The PDK used here is IHP SG13G2 with a modified .lib file: the timing, capacitance and power values were changed, while the .lef, .gds and wire RC files are unchanged. All results below are for the modified .lib, and differ from what the original PDK gives.

**src/rtl/sumador_serial_p.sv**
```systemverilog
// Bit-serial adder/subtractor: one full-adder slice plus a carry flip-flop,
// LSB first, WIDTH cycles per operation behind a start/ready handshake.
module sumador_serial_p #(
  parameter int WIDTH = 8
) (
  input  logic             clk,
  input  logic             rst_n,
  input  logic             start,
  output logic             ready,
  input  logic [WIDTH-1:0] a,
  input  logic [WIDTH-1:0] b,
  input  logic             cin,
  input  logic             sub,
  output logic [WIDTH-1:0] s,
  output logic             cout,
  output logic             overflow,
  output logic             valid
);

  localparam int CNT_W = $clog2(WIDTH);

  typedef enum logic [1:0] {
    IDLE,
    RUN,
    DONE
  } state_t;

  state_t             state_q, state_d;
  logic [WIDTH-1:0]   a_q, a_d;
  logic [WIDTH-1:0]   b_q, b_d;
  logic [WIDTH-1:0]   r_q, r_d;
  logic [WIDTH-1:0]   s_q, s_d;
  logic [CNT_W-1:0]   cnt_q, cnt_d;
  logic               carry_q, carry_d;
  logic               cout_q, cout_d;
  logic               ovf_q, ovf_d;

  logic               sum_bit;
  logic               carry_nxt;
  logic               last_bit;

  assign sum_bit   = a_q[0] ^ b_q[0] ^ carry_q;
  assign carry_nxt = (a_q[0] & b_q[0]) | (a_q[0] & carry_q) | (b_q[0] & carry_q);
  assign last_bit  = (cnt_q == CNT_W'(WIDTH - 1));

  // NOTE: every variable gets a hold default first so no path infers a latch.
  always_comb begin
    state_d = state_q;
    a_d     = a_q;
    b_d     = b_q;
    r_d     = r_q;
    s_d     = s_q;
    cnt_d   = cnt_q;
    carry_d = carry_q;
    cout_d  = cout_q;
    ovf_d   = ovf_q;

    case (state_q)
      IDLE: begin
        if (start) begin
          a_d     = a;
          b_d     = sub ? ~b : b;
          carry_d = cin ^ sub;
          r_d     = '0;
          cnt_d   = '0;
          state_d = RUN;
        end
      end
      RUN: begin
        a_d     = a_q >> 1;
        b_d     = b_q >> 1;
        r_d     = {sum_bit, r_q[WIDTH-1:1]};
        carry_d = carry_nxt;
        if (last_bit) begin
          // carry_q here is the carry into the MSB, so overflow needs no extra flop.
          s_d     = {sum_bit, r_q[WIDTH-1:1]};
          cout_d  = carry_nxt;
          ovf_d   = carry_q ^ carry_nxt;
          state_d = DONE;
        end else begin
          cnt_d = cnt_q + CNT_W'(1);
        end
      end
      DONE:    state_d = IDLE;
      default: state_d = IDLE;
    endcase
  end

  // NOTE: all state, including the data shift registers, is reset so an aborted
  // operation leaves nothing behind; sequential updates use <= only.
  always_ff @(posedge clk or negedge rst_n) begin
    if (!rst_n) begin
      state_q <= IDLE;
      a_q     <= '0;
      b_q     <= '0;
      r_q     <= '0;
      s_q     <= '0;
      cnt_q   <= '0;
      carry_q <= 1'b0;
      cout_q  <= 1'b0;
      ovf_q   <= 1'b0;
    end else begin
      state_q <= state_d;
      a_q     <= a_d;
      b_q     <= b_d;
      r_q     <= r_d;
      s_q     <= s_d;
      cnt_q   <= cnt_d;
      carry_q <= carry_d;
      cout_q  <= cout_d;
      ovf_q   <= ovf_d;
    end
  end

  assign ready    = (state_q == IDLE);
  assign valid    = (state_q == DONE);
  assign s        = s_q;
  assign cout     = cout_q;
  assign overflow = ovf_q;

endmodule

```
**config.mk**
```make
export PLATFORM = ihp-sg13g2
export DESIGN_NAME = sumador_serial_p
export DESIGN_NICKNAME = d
export VERILOG_FILES = /design/src/rtl/sumador_serial_p.sv
export SDC_FILE = /design/constraint.sdc
export NUM_CORES = 1
export LEC_CHECK = 0
export BUFFER_PORTS_ARGS = -buffer_cell sg13g2_buf_2
export CAP_MARGIN = 10
export CORE_MARGIN = 25
export CORE_UTILIZATION = 50
export CTS_CLUSTER_DIAMETER = 150
export DETAILED_ROUTE_END_ITERATION = 8
export LIB_FILES = /design/modified/sg13g2_stdcell_typ_1p20V_25C.lib
export PLACE_DENSITY = 0.82
export SLEW_MARGIN = 20
export SYNTH_ARGS = -nofsm -noshare
export SYNTH_HDL_FRONTEND = slang
export SYNTH_SLANG_ARGS = --single-unit
```
**constraint.sdc**
```tcl
create_clock -name clk -period 2.55 [get_ports clk]
set_input_delay 0.255 -clock clk [delete_from_list [all_inputs] [get_ports clk]]
set_output_delay 0.255 -clock clk [all_outputs]
set_load 0.01 [all_outputs]
```
**ihp-sg13g2_excerpts/config.mk**
```make
# From ihp-sg13g2/config.mk (excerpt)
# The design's config.mk overrides what is set with ?=.
export DONT_USE_CELLS += \
sg13g2_lgcp_1 \
sg13g2_sighold \
sg13g2_slgcp_1 \
sg13g2_dfrbp_2
export IO_PLACER_V ?= Metal2
export IO_PLACER_H ?= Metal3
export MIN_ROUTING_LAYER    ?= Metal2
export MAX_ROUTING_LAYER    ?= Metal5
```
**ihp-sg13g2_excerpts/tech.lef**
```lef
# From ihp-sg13g2/lef/sg13g2_tech.lef (excerpt)
LAYER Metal2
  TYPE ROUTING ;
  DIRECTION VERTICAL ;
  PITCH 0.48 ;
  WIDTH 0.20 ;
END Metal2
LAYER Metal3
  TYPE ROUTING ;
  DIRECTION HORIZONTAL ;
  PITCH 0.42 ;
  WIDTH 0.20 ;
END Metal3
LAYER Metal4
  TYPE ROUTING ;
  DIRECTION VERTICAL ;
  PITCH 0.48 ;
  WIDTH 0.20 ;
END Metal4
LAYER Metal5
  TYPE ROUTING ;
  DIRECTION HORIZONTAL ;
  PITCH 0.42 ;
  WIDTH 0.20 ;
END Metal5
# From ihp-sg13g2/lef/sg13g2_stdcell.lef (excerpt)
SITE CoreSite
  CLASS CORE ;
  SIZE 0.48 BY 3.78 ;
END CoreSite
```
**ihp-sg13g2_excerpts/setRC.tcl**
```tcl
# From ihp-sg13g2/setRC.tcl (excerpt)
# Resistance in kohm and capacitance in pF, per um of wire. Final timing uses extracted values instead.
set_layer_rc -layer Metal2 -resistance 2.53519E-03 -capacitance 1.69121E-04
set_layer_rc -layer Metal3 -resistance 1.54329E-03 -capacitance 1.82832E-04
set_layer_rc -layer Metal4 -resistance 6.31424E-04 -capacitance 1.66454E-04
set_layer_rc -layer Metal5 -resistance 6.84051E-04 -capacitance 8.57431E-05
set_wire_rc -signal -resistance 2.07259E-03 -capacitance 1.73072E-04
set_wire_rc -clock -resistance 2.48603E-03 -capacitance 1.44812E-04
```
**ihp-sg13g2_excerpts/modified/cells.lib**
```liberty
/* Modified .lib (not the original IHP SG13G2 values) */
/* An excerpt, not the whole library; the values are the modified ones that the flow read. It holds,
   for a selection of cell families, the type with the most total area after synthesis of the first
   run. It also covers part of the worst setup path after layout of the first run. Some of that
   path's arcs have their delay table, with only the index points near the path's slews and loads.
   Further tables are examples, with their first few index points only. Everything else is left out.
   */
/* /design/modified/sg13g2_stdcell_typ_1p20V_25C.lib (modified) */
library (sg13g2_stdcell_typ_1p20V_25C) {
  delay_model : table_lookup;
  capacitive_load_unit (1,pf);
  leakage_power_unit : "1pW";
  time_unit : "1ns";
  voltage_unit : "1V";
  input_threshold_pct_fall : 50;
  input_threshold_pct_rise : 50;
  nom_voltage : 1.2;
  output_threshold_pct_fall : 50;
  output_threshold_pct_rise : 50;
  slew_lower_threshold_pct_fall : 20;
  slew_lower_threshold_pct_rise : 20;
  slew_upper_threshold_pct_fall : 80;
  slew_upper_threshold_pct_rise : 80;
  power_lut_template (POWER_7x7ds1) {
    variable_1 : input_transition_time;
    variable_2 : total_output_net_capacitance;
  }
  lu_table_template (TIMING_DELAY_7x7ds1) {
    variable_1 : input_net_transition;
    variable_2 : total_output_net_capacitance;
  }
  power_lut_template (passive_POWER_7x1ds1) {
    variable_1 : input_transition_time;
  }
  cell (sg13g2_a21o_1) {
    area : 12.7008;
    cell_leakage_power : 329.256;
    pin (X) {
      direction : "output";
      function : "((A1*A2)+B1)";
      timing () {
        related_pin : "A1";
        timing_sense : positive_unate;
        timing_type : combinational;
        cell_rise (TIMING_DELAY_7x7ds1) {
          index_1 ("0.0186, 0.0966");
          index_2 ("0.001, 0.0234");
          values ( \
            "0.0743072, 0.139343", \
            "0.107312, 0.172462" \
          );
        }
      }
    }
    pin (A1) {
      direction : "input";
      capacitance : 0.00361438;
    }
    pin (A2) {
      direction : "input";
      capacitance : 0.00373376;
    }
    pin (B1) {
      direction : "input";
      capacitance : 0.00350007;
    }
  }
  cell (sg13g2_and2_1) {
    area : 9.072;
    cell_leakage_power : 254.579;
    pin (X) {
      direction : "output";
      function : "(A*B)";
      timing () {
        related_pin : "A";
        timing_sense : positive_unate;
        timing_type : combinational;
        cell_rise (TIMING_DELAY_7x7ds1) {
          index_1 ("0.0186, 0.0966");
          index_2 ("0.001, 0.0234, 0.039");
          values ( \
            "0.0974573, 0.198571, 0.262814", \
            "0.144776, 0.24732, 0.311452" \
          );
        }
      }
    }
    pin (A) {
      direction : "input";
      capacitance : 0.00322905;
    }
    pin (B) {
      direction : "input";
      capacitance : 0.00322087;
    }
  }
  cell (sg13g2_buf_1) {
    area : 7.2576;
    pin (X) {
      direction : "output";
      function : "A";
      timing () {
        related_pin : "A";
        timing_sense : positive_unate;
        timing_type : combinational;
        cell_rise (TIMING_DELAY_7x7ds1) {
          index_1 ("0.0966, 0.174, 0.3294, 0.6408");
          index_2 ("0.0234, 0.039");
          values ( \
            "0.199966, 0.258453", \
            "0.228844, 0.28722", \
            "0.271623, 0.329889", \
            "0.333671, 0.391437" \
          );
        }
      }
    }
    pin (A) {
      direction : "input";
      capacitance : 0.00319138;
    }
  }
  cell (sg13g2_buf_2) {
    area : 9.072;
    pin (X) {
      direction : "output";
      function : "A";
      timing () {
        related_pin : "A";
        timing_sense : positive_unate;
        timing_type : combinational;
        cell_fall (TIMING_DELAY_7x7ds1) {
          index_1 ("0.0186, 0.0966");
          index_2 ("0.001, 0.0468");
          values ( \
            "0.0818039, 0.164241", \
            "0.13042, 0.2146" \
          );
        }
      }
    }
    pin (A) {
      direction : "input";
      capacitance : 0.00369316;
    }
  }
  cell (sg13g2_buf_8) {
    area : 23.5872;
    cell_leakage_power : 1115.23;
    pin (X) {
      direction : "output";
      function : "A";
    }
    pin (A) {
      direction : "input";
      capacitance : 0.0120777;
    }
  }
  cell (sg13g2_dfrbpq_1) {
    area : 48.9888;
    cell_leakage_power : 699.407;
    pin (Q) {
      direction : "output";
      function : "IQ";
      timing () {
        related_pin : "CLK";
        timing_sense : non_unate;
        timing_type : rising_edge;
        cell_rise (TIMING_DELAY_7x7ds1) {
          index_1 ("0.0186, 0.0966");
          index_2 ("0.001, 0.0234");
          values ( \
            "0.201642, 0.285807", \
            "0.250109, 0.335016" \
          );
        }
      }
    }
    pin (CLK) {
      direction : "input";
      capacitance : 0.00360058;
      internal_power () {
        rise_power (passive_POWER_7x1ds1) {
          index_1 ("0.0186, 0.0966, 0.174");
          values ( \
            "0.0106049, 0.0102341, 0.0102594" \
          );
        }
      }
    }
    pin (D) {
      direction : "input";
      capacitance : 0.00184551;
    }
    pin (RESET_B) {
      direction : "input";
      capacitance : 0.00661266;
    }
    ff (IQ,IQN) {
      clear : "RESET_B'";
      clocked_on : "CLK";
      next_state : "D";
    }
  }
  cell (sg13g2_inv_1) {
    area : 5.4432;
    cell_leakage_power : 131.047;
    pin (Y) {
      direction : "output";
      function : "!(A)";
      timing () {
        related_pin : "A";
        timing_sense : negative_unate;
        timing_type : combinational;
        cell_rise (TIMING_DELAY_7x7ds1) {
          index_1 ("0.0186, 0.0966");
          index_2 ("0.001, 0.0234, 0.039");
          values ( \
            "0.0162461, 0.0670686, 0.101228", \
            "0.0314684, 0.100629, 0.13615" \
          );
        }
      }
    }
    pin (A) {
      direction : "input";
      capacitance : 0.0042725;
    }
  }
  cell (sg13g2_mux2_1) {
    area : 18.144;
    cell_leakage_power : 315.314;
    pin (X) {
      direction : "output";
      function : "(!S*A0)+(S*A1)";
      timing () {
        related_pin : "A0";
        timing_sense : positive_unate;
        timing_type : combinational;
        cell_rise (TIMING_DELAY_7x7ds1) {
          index_1 ("0.0186, 0.0966, 0.174");
          index_2 ("0.001, 0.0234");
          values ( \
            "0.110423, 0.209128", \
            "0.16006, 0.25923", \
            "0.193837, 0.294255" \
          );
        }
      }
      internal_power () {
        related_pin : "S";
        rise_power (POWER_7x7ds1) {
          index_1 ("0.0186, 0.0966");
          index_2 ("0.001, 0.0234, 0.039");
          values ( \
            "0.00762449, 0.00794419, 0.00796729", \
            "0.00754776, 0.00785125, 0.00790031" \
          );
        }
      }
    }
    pin (A0) {
      direction : "input";
      capacitance : 0.00278055;
    }
    pin (A1) {
      direction : "input";
      capacitance : 0.00288461;
    }
    pin (S) {
      direction : "input";
      capacitance : 0.00505031;
    }
  }
  cell (sg13g2_nand2b_1) {
    area : 9.072;
    cell_leakage_power : 159.486;
    pin (Y) {
      direction : "output";
      function : "!(!A_N*B)";
      timing () {
        related_pin : "A_N";
        timing_sense : positive_unate;
        timing_type : combinational;
        cell_rise (TIMING_DELAY_7x7ds1) {
          index_1 ("0.0186, 0.0966");
          index_2 ("0.001, 0.0234, 0.039");
          values ( \
            "0.0453182, 0.10228, 0.140143", \
            "0.0743338, 0.131792, 0.169818" \
          );
        }
      }
    }
    pin (A_N) {
      direction : "input";
      capacitance : 0.00269062;
    }
    pin (B) {
      direction : "input";
      capacitance : 0.00363044;
    }
  }
  cell (sg13g2_nor2_1) {
    area : 7.2576;
    cell_leakage_power : 116.922;
    pin (Y) {
      direction : "output";
      function : "!(A+B)";
      timing () {
        related_pin : "B";
        timing_sense : negative_unate;
        timing_type : combinational;
        cell_fall (TIMING_DELAY_7x7ds1) {
          index_1 ("0.174, 0.3294");
          index_2 ("0.001, 0.0234");
          values ( \
            "0.0758156, 0.214278", \
            "0.0957282, 0.285727" \
          );
        }
      }
    }
    pin (A) {
      direction : "input";
      capacitance : 0.00425695;
    }
    pin (B) {
      direction : "input";
      capacitance : 0.00408668;
    }
  }
  cell (sg13g2_o21ai_1) {
    area : 9.072;
    cell_leakage_power : 120.308;
    pin (Y) {
      direction : "output";
      function : "!((A1+A2)*B1)";
      timing () {
        related_pin : "A1";
        timing_sense : negative_unate;
        timing_type : combinational;
        cell_rise (TIMING_DELAY_7x7ds1) {
          index_1 ("0.0186, 0.0966");
          index_2 ("0.001, 0.0234, 0.039");
          values ( \
            "0.0895676, 0.29966, 0.443519", \
            "0.127767, 0.343083, 0.48732" \
          );
        }
      }
      internal_power () {
        related_pin : "B1";
        rise_power (POWER_7x7ds1) {
          index_1 ("0.0186, 0.0966, 0.174");
          index_2 ("0.001, 0.0234, 0.039");
          values ( \
            "0.00148448, 0.00193465, 0.00192797", \
            "0.00135005, 0.00172776, 0.00176192", \
            "0.00148002, 0.00160096, 0.00172048" \
          );
        }
      }
    }
    pin (A1) {
      direction : "input";
      capacitance : 0.00350641;
    }
    pin (A2) {
      direction : "input";
      capacitance : 0.00347422;
    }
    pin (B1) {
      direction : "input";
      capacitance : 0.00333802;
    }
  }
  cell (sg13g2_or2_1) {
    area : 9.072;
    cell_leakage_power : 124.087;
    pin (X) {
      direction : "output";
      function : "(A+B)";
      timing () {
        related_pin : "A";
        timing_sense : positive_unate;
        timing_type : combinational;
        cell_rise (TIMING_DELAY_7x7ds1) {
          index_1 ("0.0186, 0.0966");
          index_2 ("0.001, 0.0234");
          values ( \
            "0.0755314, 0.163937", \
            "0.125331, 0.214438" \
          );
        }
      }
    }
    pin (A) {
      direction : "input";
      capacitance : 0.00264156;
    }
    pin (B) {
      direction : "input";
      capacitance : 0.00245792;
    }
  }
  cell (sg13g2_xor2_1) {
    area : 14.5152;
    cell_leakage_power : 338.215;
    pin (X) {
      direction : "output";
      function : "(A^B)";
      timing () {
        related_pin : "A";
        timing_sense : non_unate;
        timing_type : combinational;
        cell_rise (TIMING_DELAY_7x7ds1) {
          index_1 ("0.0186, 0.0966, 0.174");
          index_2 ("0.001, 0.0234");
          values ( \
            "0.0581389, 0.18876", \
            "0.0864662, 0.221529", \
            "0.103801, 0.249114" \
          );
        }
      }
    }
    pin (A) {
      direction : "input";
      capacitance : 0.00597508;
    }
    pin (B) {
      direction : "input";
      capacitance : 0.00534103;
    }
  }
}
```
# results with the modified .lib
# The excerpt's cells in the synthesized netlist of the first run
[synth_cells_by_type] cell="dfrbpq_1" n=39 area_um2=1910.6
[synth_cells_by_type] cell="mux2_1" n=23 area_um2=417.3
[synth_cells_by_type] cell="o21ai_1" n=24 area_um2=217.7
[synth_cells_by_type] cell="xor2_1" n=10 area_um2=145.2
[synth_cells_by_type] cell="a21o_1" n=9 area_um2=114.3
[synth_cells_by_type] cell="and2_1" n=6 area_um2=54.4
[synth_cells_by_type] cell="buf_8" n=2 area_um2=47.2
[synth_cells_by_type] cell="nand2b_1" n=5 area_um2=45.4
[synth_cells_by_type] cell="nor2_1" n=4 area_um2=29.0
[synth_cells_by_type] cell="inv_1" n=4 area_um2=21.8
[synth_cells_by_type] cell="buf_2" n=2 area_um2=18.1
[synth_cells_by_type] cell="buf_1" n=2 area_um2=14.5
[synth_cells_by_type] cell="or2_1" n=1 area_um2=9.1
[synth_cells_by_type] cell="other types (14)" n=32 area_um2=340.8
[synth_cells_by_type] cell="all cells" n=163 area_um2=3385.3

# Cell delays on the worst setup path of the routed design of the first run
# With extracted wires. A load is pins plus wire; the timer also models wire resistance, so a delay can differ from the table's value at that load.
[layout_launch] kind="reg2out" launch_clk_at_ns=0.3365
[layout_arcs] cell="dfrbpq_1" arc="CLK->Q" edges="rise->rise" input_wire_delay_ns=0.0000 input_transition_ns=0.0606 load_pF=0.0197 arc_delay_ns=0.2983
[layout_arcs] cell="buf_1" arc="A->X" edges="rise->rise" input_wire_delay_ns=0.0003 input_transition_ns=0.1129 load_pF=0.0367 arc_delay_ns=0.2558
[layout_arcs] cell="buf_1" arc="A->X" edges="rise->rise" input_wire_delay_ns=0.0005 input_transition_ns=0.2081 load_pF=0.0365 arc_delay_ns=0.2868
[layout_arcs] cell="nor2_1" arc="B->Y" edges="rise->fall" input_wire_delay_ns=0.0003 input_transition_ns=0.2071 load_pF=0.0048 arc_delay_ns=0.1052
[layout_arcs] cell="buf_2" arc="A->X" edges="fall->fall" input_wire_delay_ns=0.0000 input_transition_ns=0.0816 load_pF=0.0133 arc_delay_ns=0.1436
[layout_capture] t_arrival_ns=1.4274 t_required_ns=2.2950 path_slack_ns=0.8676

# results with the modified .lib
==> metrics.md, run 1 <==
| Metric | Value |
|---|---|
| Num CTS Buffers | 9 |
| GRT Total Usage | 0.0441 |
| Setup-failing EPs final | 0 |
| Clock Path Buffers | 2 |
| Crit path DAT | 1430 ps |
| Final ANT Viol Nets | 0 |
| Largest family of logic cells by synthesized area | compound AO/OA/AOI/OAI gates |
| Least-Margin Pin Slew | 361 ps |
| Dpl hpwl | 4.16 mm |
| Simple-gate area share of the yosys netlist | 0.0809 |
| Hold Buf Count CTS | 0 |
| DR DRC count | 0 |
| Share of cells above drive strength 1 | 0.215 |
| Die area | 0.0175 mm^2 |
| Hold Path Class | in2reg |
| Clock sink count | 39 |
| Commonest cells after routing, fill and taps aside | 39 x dfrbpq_1, 33 x buf_2, 24 x o21ai_1 |
| Fin. Hold Viols | 0 |
| FF-to-FF setup slack | 1030 ps |
| Final Wtd Congestion | 0.500 |
| RR Startpoint | state_q[0] |
| Power Dens Cells | 563 mW/mm^2 |
| Crit path from | state_q[0] |
| Dpl cells | 204 |
| Fin nets | 236 |
| Tcrit/Tclk final | 0.660 |
| Die Ht | 132 um |
| Vias/cell | 5.94 |
| Fin Setup TNS | 0 ps |
| Fin util | 0.590 |
| Crit path cell chain | buf_1 -> buf_1 -> nor2_1 -> buf_2 |
| Max-fanout violation count | 0 |
| Ys Warns | 1 |
| Mux cell area share after synthesis | 0.123 |
| Synth top area cells | dfrbpq_1 56%, mux2_1 12%, o21ai_1 6.4% |
| Post_cts resized | 0 |
| Port bufs | 32 |
| WL/cell | 24.6 um |
| Final cell count without fillers | 214 |
| Io pins | 33 |
| Crit-path most repeated cell | buf_1 |
| Post-synthesis register bit count | 39 |
| Compound-Gate Fraction of Synth Area | 0.139 |
| RSZ-0062 raised after global routing | no |
| FF-to-FF path depth | 5 |
| Synthesized area | 0.00339 mm^2 |
| Synthesis-to-layout area growth | 12.9% |
| Clk root buf | buf_4 |
| WP buf/inv | 3 |
| Crit path largest cell delay | 300 ps |
| # Post-CTS Setup Buffers | 0 |
| First-pass GRT wire length | 8.63 mm |
| Final Max Tran Viols | 0 |
| Commonest non-fill, non-tap cell in the layout | dfrbpq_1 |
| XOR/XNOR Fraction of Synth Area | 0.0472 |
| Seq/Total Area, Yosys | 0.564 |
| Clock slew at reported path FFs | 60 ps |
| Top cell type by total area after synthesis | dfrbpq_1 |
| Worst Setup Start Kind | register |
| Iter 0 DRT Violations | 56 |
| Status | finished clean |
| Post-synth top area share | 0.564 |
| Remaining global-route overflow | 0 |
| DRT Wirelength | 5.27 mm |
| Drt first pass iters | 4 |
| Max IR drop VDD | 3.49 mV |
| Cells after synthesis | 163 |
| Fin crit period | 1680 ps |
| Slew HR | 0.856 |
| CTS tree | done |
| Crit path capture type | output port |
| Max-Cap Viols | 0 |
| Max frequency | 594 MHz |
| Antenna violations before repair | 0 |
| RR Endpoint | b_q[1] |
| Mean Syn Cell Area | 20.8 um^2 |
| Antenna fix cells | 0 |
| CP required | 2300 ps |
| Critical path type | reg2out |
| End point of the critical path | ready |
| Largest net degree at the start of global routing | 9 |
| Delay-heaviest family, CP | buffers and inverters |
| Clock Skew | 4.74 ps |
| Vias in the first global route | 1414 |
| Synth cell types | 27 |
| Tapcells | 0 |
| H-tree levels | 3 |
| Worst path depth | 4 |
| Syn_nets | 184 |
| Core area | 0.00648 mm^2 |
| Die outline width | 132 um |
| Clock latency on the worst-skew pair | 340 ps |
| Starting Density | 0.523 |
| Std cell rows | 21 |
| Layout fillers | 340 |
| Vias | 1271 |
| Worst path slowest cell | dfrbpq_1 |
| P_leak | 0.207 uW |
| Crit Path Max Fanout | 8 |
-- layout make-up --
class,instances,area (um^2),share of cell area
Timing Repair Buffer,50,421,0.110
Sequential cell,39,1910,0.500
Clock buffer,10,140,0.0365
Inverter,5,29.0,0.00759
Multi-Input combinational cell,110,1320,0.346
-- metrics by stage --
stage	instance area, um^2	setup WS (ps)	total power (uW)	hold WS, ps
after floorplan	3390	1390	1780	347
after global placement	3680	1020	1920	360
after detailed placement	3680	1000	1940	363
after CTS	3820	850	2170	189
after global routing	3820	727	2290	182
final	3820	868	2150	209
-- flip-flops by register name (all words and copies together), names as in the netlist --
signal	flops
overflow	1
s	8
state_q	2
a_q	8
r_q	7
b_q	8
cout	1
cnt_q	3
carry_q	1
-- worst min path at each step --
stage / from / cells past startpoint / to
6_report: a[7] / 3 / a_q[7]
2_1_floorplan: r_q[1] / 1 / r_q[1]
3_5_place_dp: r_q[1] / 1 / r_q[1]
3_3_place_gp: r_q[1] / 1 / r_q[1]
4_1_cts: a[7] / 3 / a_q[7]
5_1_grt: a[7] / 3 / a_q[7]
-- per-layer routing --
layer / vias to the layer above / track usage / routed length (um) / share of wire
Metal2: 555 / 0.112 / 2790 / 0.53
Metal3: 6 / 0.0691 / 2460 / 0.47
Metal5: - / 0 / 0 / 0
Metal1: 710 / - / - / -
Metal4: 0 / 0 / 14 / 0.0027
-- cell usage after synthesis, drive strengths merged --
master	count
o21ai	24
xor2	10
nand3b	1
nand4	1
a22oi	9
nand2	4
nand2b	5
a21oi	3
and2	6
or2	1
nor4	1
a221oi	1
nor2b	5
dfrbpq	39
nand3	1
mux2	23
nor2	5
a21o	9
buf	9
xnor2	1
inv	5
-- cells by family after synthesis --
kind of cell | Yosys count
simple gates | 30
buf+inv | 14
mux | 23
flops | 39
xor+xnor | 11
compound gates | 46
-- worst register-to-register path: cells and delay by family (launching register included) --
| kind | cells | stage delay, ps |
|---|---|---|
| flip-flops | 1 | 300 |
| AO/OA/AOI/OAI | 2 | 240 |
| buffers and inverters | 3 | 810 |
-- power by group --
part           switching [uW]  internal, uW
registers                 137          1160
logic                     334           288
clock network             154          77.7
(Power assumes the default switching activity.)
==> run 2: changes to the inputs <==
==> constraint.sdc (replaced) <==
create_clock -name clk -period 1.6 [get_ports clk]
set_input_delay 0.16 -clock clk [delete_from_list [all_inputs] [get_ports clk]]
set_output_delay 0.16 -clock clk [all_outputs]
set_load 0.01 [all_outputs]
# results with the modified .lib
==> run 2 against run 1 <==
  * Cell area up 0.28%
  * Wire length is 4.4% higher
  * Sequential share of layout area down 0.14 points
  * Clock skew decreased by 0.92 ps
  * Critical path type unchanged
  * Clock power grew 58%
  * Die area unchanged
  * Largest power group unchanged
  * First-iteration DRC count increased by 1.8%
  * Clock-buffer cell count is the same
  * Final cell count did not move
==> metrics.md, run 2 (synthesis gave the netlist of run 1 again) <==
| Metric | Value |
|---|---|
| Status | finished clean (unchanged) |
| Crit Path Max Fanout | 8 (unchanged) |
| Fin. Hold Viols | 0 (unchanged) |
| Num CTS Buffers | 9 (unchanged) |
| Hold Buf Count CTS | 0 (unchanged) |
| DRT Wirelength | 5.50 mm (was 5.27 mm) |
| Tapcells | 0 (unchanged) |
| Die Ht | 132 um (unchanged) |
| Clock sink count | 39 (unchanged) |
| Slew HR | 0.847 (was 0.856) |
| Drt first pass iters | 4 (unchanged) |
| GRT Total Usage | 0.0449 (was 0.0441) |
| Metal3 WL | 2.47 mm (was 2.46 mm) |
| Core area | 0.00648 mm^2 (unchanged) |
| RR Startpoint | state_q[0] (unchanged) |
| Clock slew at reported path FFs | 60 ps (about the same) |
| Largest net degree at the start of global routing | 9 (unchanged) |
| H-tree levels | 3 (unchanged) |
| Least-Margin Pin Slew | 383 ps (was 361 ps) |
| Share of total power in the clock network | 0.106 (was 0.108) |
| Io pins | 33 (unchanged) |
| Tcrit/Tclk final | 0.919 |
| Final hold slack | 93.9 ps (was 209 ps) |
| Synthesis-to-layout area growth | 13.2% (was 12.9%) |
| Max-Cap Viols | 0 (unchanged) |
| Clock Path Buffers | 2 (unchanged) |
| Hold Path Class | in2reg (unchanged) |
| Std cell rows | 21 (unchanged) |
| Final ANT Viol Nets | 0 (unchanged) |
| RSZ-0062 raised after global routing | no (unchanged) |
| WL Metal4 | 87 um (was 14 um) |
| Gate power share | 0.294 (was 0.289) |
| Fin nets | 236 (unchanged) |
| Pint | 2440 uW (was 1520 uW) |
| Final cell count without fillers | 214 (unchanged) |
| Crit path cell chain | buf_4 -> buf_1 -> nor2_1 -> buf_2 (was buf_1 -> buf_1 -> nor2_1 -> buf_2) |
| Port bufs | 32 (unchanged) |
| Max frequency | 680 MHz |
| Top Layer Used | Metal4 (unchanged) |
| Fin Setup TNS | 0 ps (unchanged) |
| Antenna fix cells | 0 (unchanged) |
| Fin crit period | 1470 ps |
| Dpl hpwl | 4.32 mm (was 4.16 mm) |
| Crit path capture type | output port (unchanged) |
| Max-fanout violation count | 0 (unchanged) |
| Final Wtd Congestion | 0.502 (was 0.500) |
| Clock Skew | 3.82 ps (was 4.74 ps) |
| DR DRC count | 0 (unchanged) |
| Critical path type | reg2out (unchanged) |
| Die area | 0.0175 mm^2 (unchanged) |
| Sequential share of power | 0.600 (was 0.603) |
| P_leak | 0.206 uW (was 0.207 uW) |
| First-pass GRT wire length | 8.87 mm (was 8.63 mm) |
| Final Max Tran Viols | 0 (unchanged) |
| Crit path largest cell delay | 370 ps (was 300 ps) |
| Worst Setup Start Kind | register (unchanged) |
| Die outline width | 132 um (unchanged) |
| Commonest non-fill, non-tap cell in the layout | dfrbpq_1 (unchanged) |
| CP required | 1440 ps (was 2300 ps) |
| Vias in the first global route | 1397 (was 1414) |
| Commonest cells after routing, fill and taps aside | 39 x dfrbpq_1, 35 x buf_2, 24 x o21ai_1 (was 39 x dfrbpq_1, 33 x buf_2, 24 x o21ai_1) |
| Vias/cell | 6.12 (was 5.94) |
| Iter 0 DRT Violations | 57 (was 56) |
| Metal2 WL | 2.94 mm (was 2.79 mm) |
| Worst path slowest cell | dfrbpq_1 (unchanged) |
| Antenna violations before repair | 0 (unchanged) |
| Sw Share | 0.295 (was 0.291) |
| Vias | 1309 (was 1271) |
| Dpl cells | 204 (unchanged) |
| Switching Power | 1020 uW (was 626 uW) |
| CTS tree | done (unchanged) |
| Crit path DAT | 1310 ps (was 1430 ps) |
| Starting Density | 0.523 (unchanged) |
| Remaining global-route overflow | 0 (unchanged) |
| Share of cells above drive strength 1 | 0.229 (was 0.215) |
| Max IR drop VDD | 5.44 mV (was 3.49 mV) |
| Setup-failing EPs final | 0 (unchanged) |
| HP Start | a[7] (unchanged) |
| Crit path from | state_q[0] (unchanged) |
| Power Dens Cells | 903 mW/mm^2 (was 563 mW/mm^2) |
| WL/cell | 25.7 um (was 24.6 um) |
| Clk root buf | buf_4 (unchanged) |
| Clock latency on the worst-skew pair | 330 ps (was 340 ps) |
==> run 2: cell types whose count changed in the layout (fill, tap and decap cells not counted) <==
cell   previous run  this run
buf_1            18        15
buf_2            33        35
buf_4             9        10
==> run 2: final timing paths <==
kind                           to  slack (ps)  depth (start not counted)
max reg2reg                a_q[1]         180                          3
max                         ready         130                          4
min                        a_q[7]          90                          3
max in group asynchronous  a_q[5]         910                          2
min in group asynchronous    s[4]         170                          1
min reg2reg                r_q[1]         390                          1
==> run 2: area by class of cell <==
class,instances,area (um^2)
inverter,5,29.0
timing repair buffer,50,432
clock buffer,10,140
fill,342,2640
sequential,39,1910
multi-input combinational,110,1320
==> run 2: power by group through the flow <==
| stage | registers [uW] | clock network (uW) | logic [uW] |
|---|---|---|---|
| final | 2080 | 366 | 1020 |
| after global routing | 2120 | 417 | 1130 |
| after CTS | 2080 | 376 | 1020 |
| after detailed placement | 2100 | 0 | 1020 |
| after global placement | 2080 | 0 | 984 |
| after floorplan | 2050 | 0 | 794 |
==> run 2: layer usage <==
metal | track usage | vias to the layer above
Metal1 | - | 709
Metal2 | 0.117 | 581
Metal3 | 0.0679 | 19
Metal4 | 0 | 0
Metal5 | 0 | -
==> run 2: critical path: cells and delay by family, from the launching register on <==
kind,cells,cell delay (ps)
buf+inv,3,540
flops,1,370
simple gates,1,70
==> run 2: repair_timing <==
item | CTS | global route
gates resized for setup | 1 | 3
gates cloned | 0 | 0
setup endpoints to repair | 1 | 1
setup buffers | 0 | 0
==> run 2: per-stage QoR <==
step | util | total power [uW] | setup slack (ps) | instance area (um^2)
global placement | 0.569 | 3070 | 267 | 3680
floorplan | - | 2840 | 441 | 3390
CTS | 0.590 | 3480 | 10.3 | 3820
finish | 0.592 | 3460 | 129 | 3830
global route | 0.592 | 3670 | 15.3 | 3830
detailed placement | 0.569 | 3120 | 221 | 3680
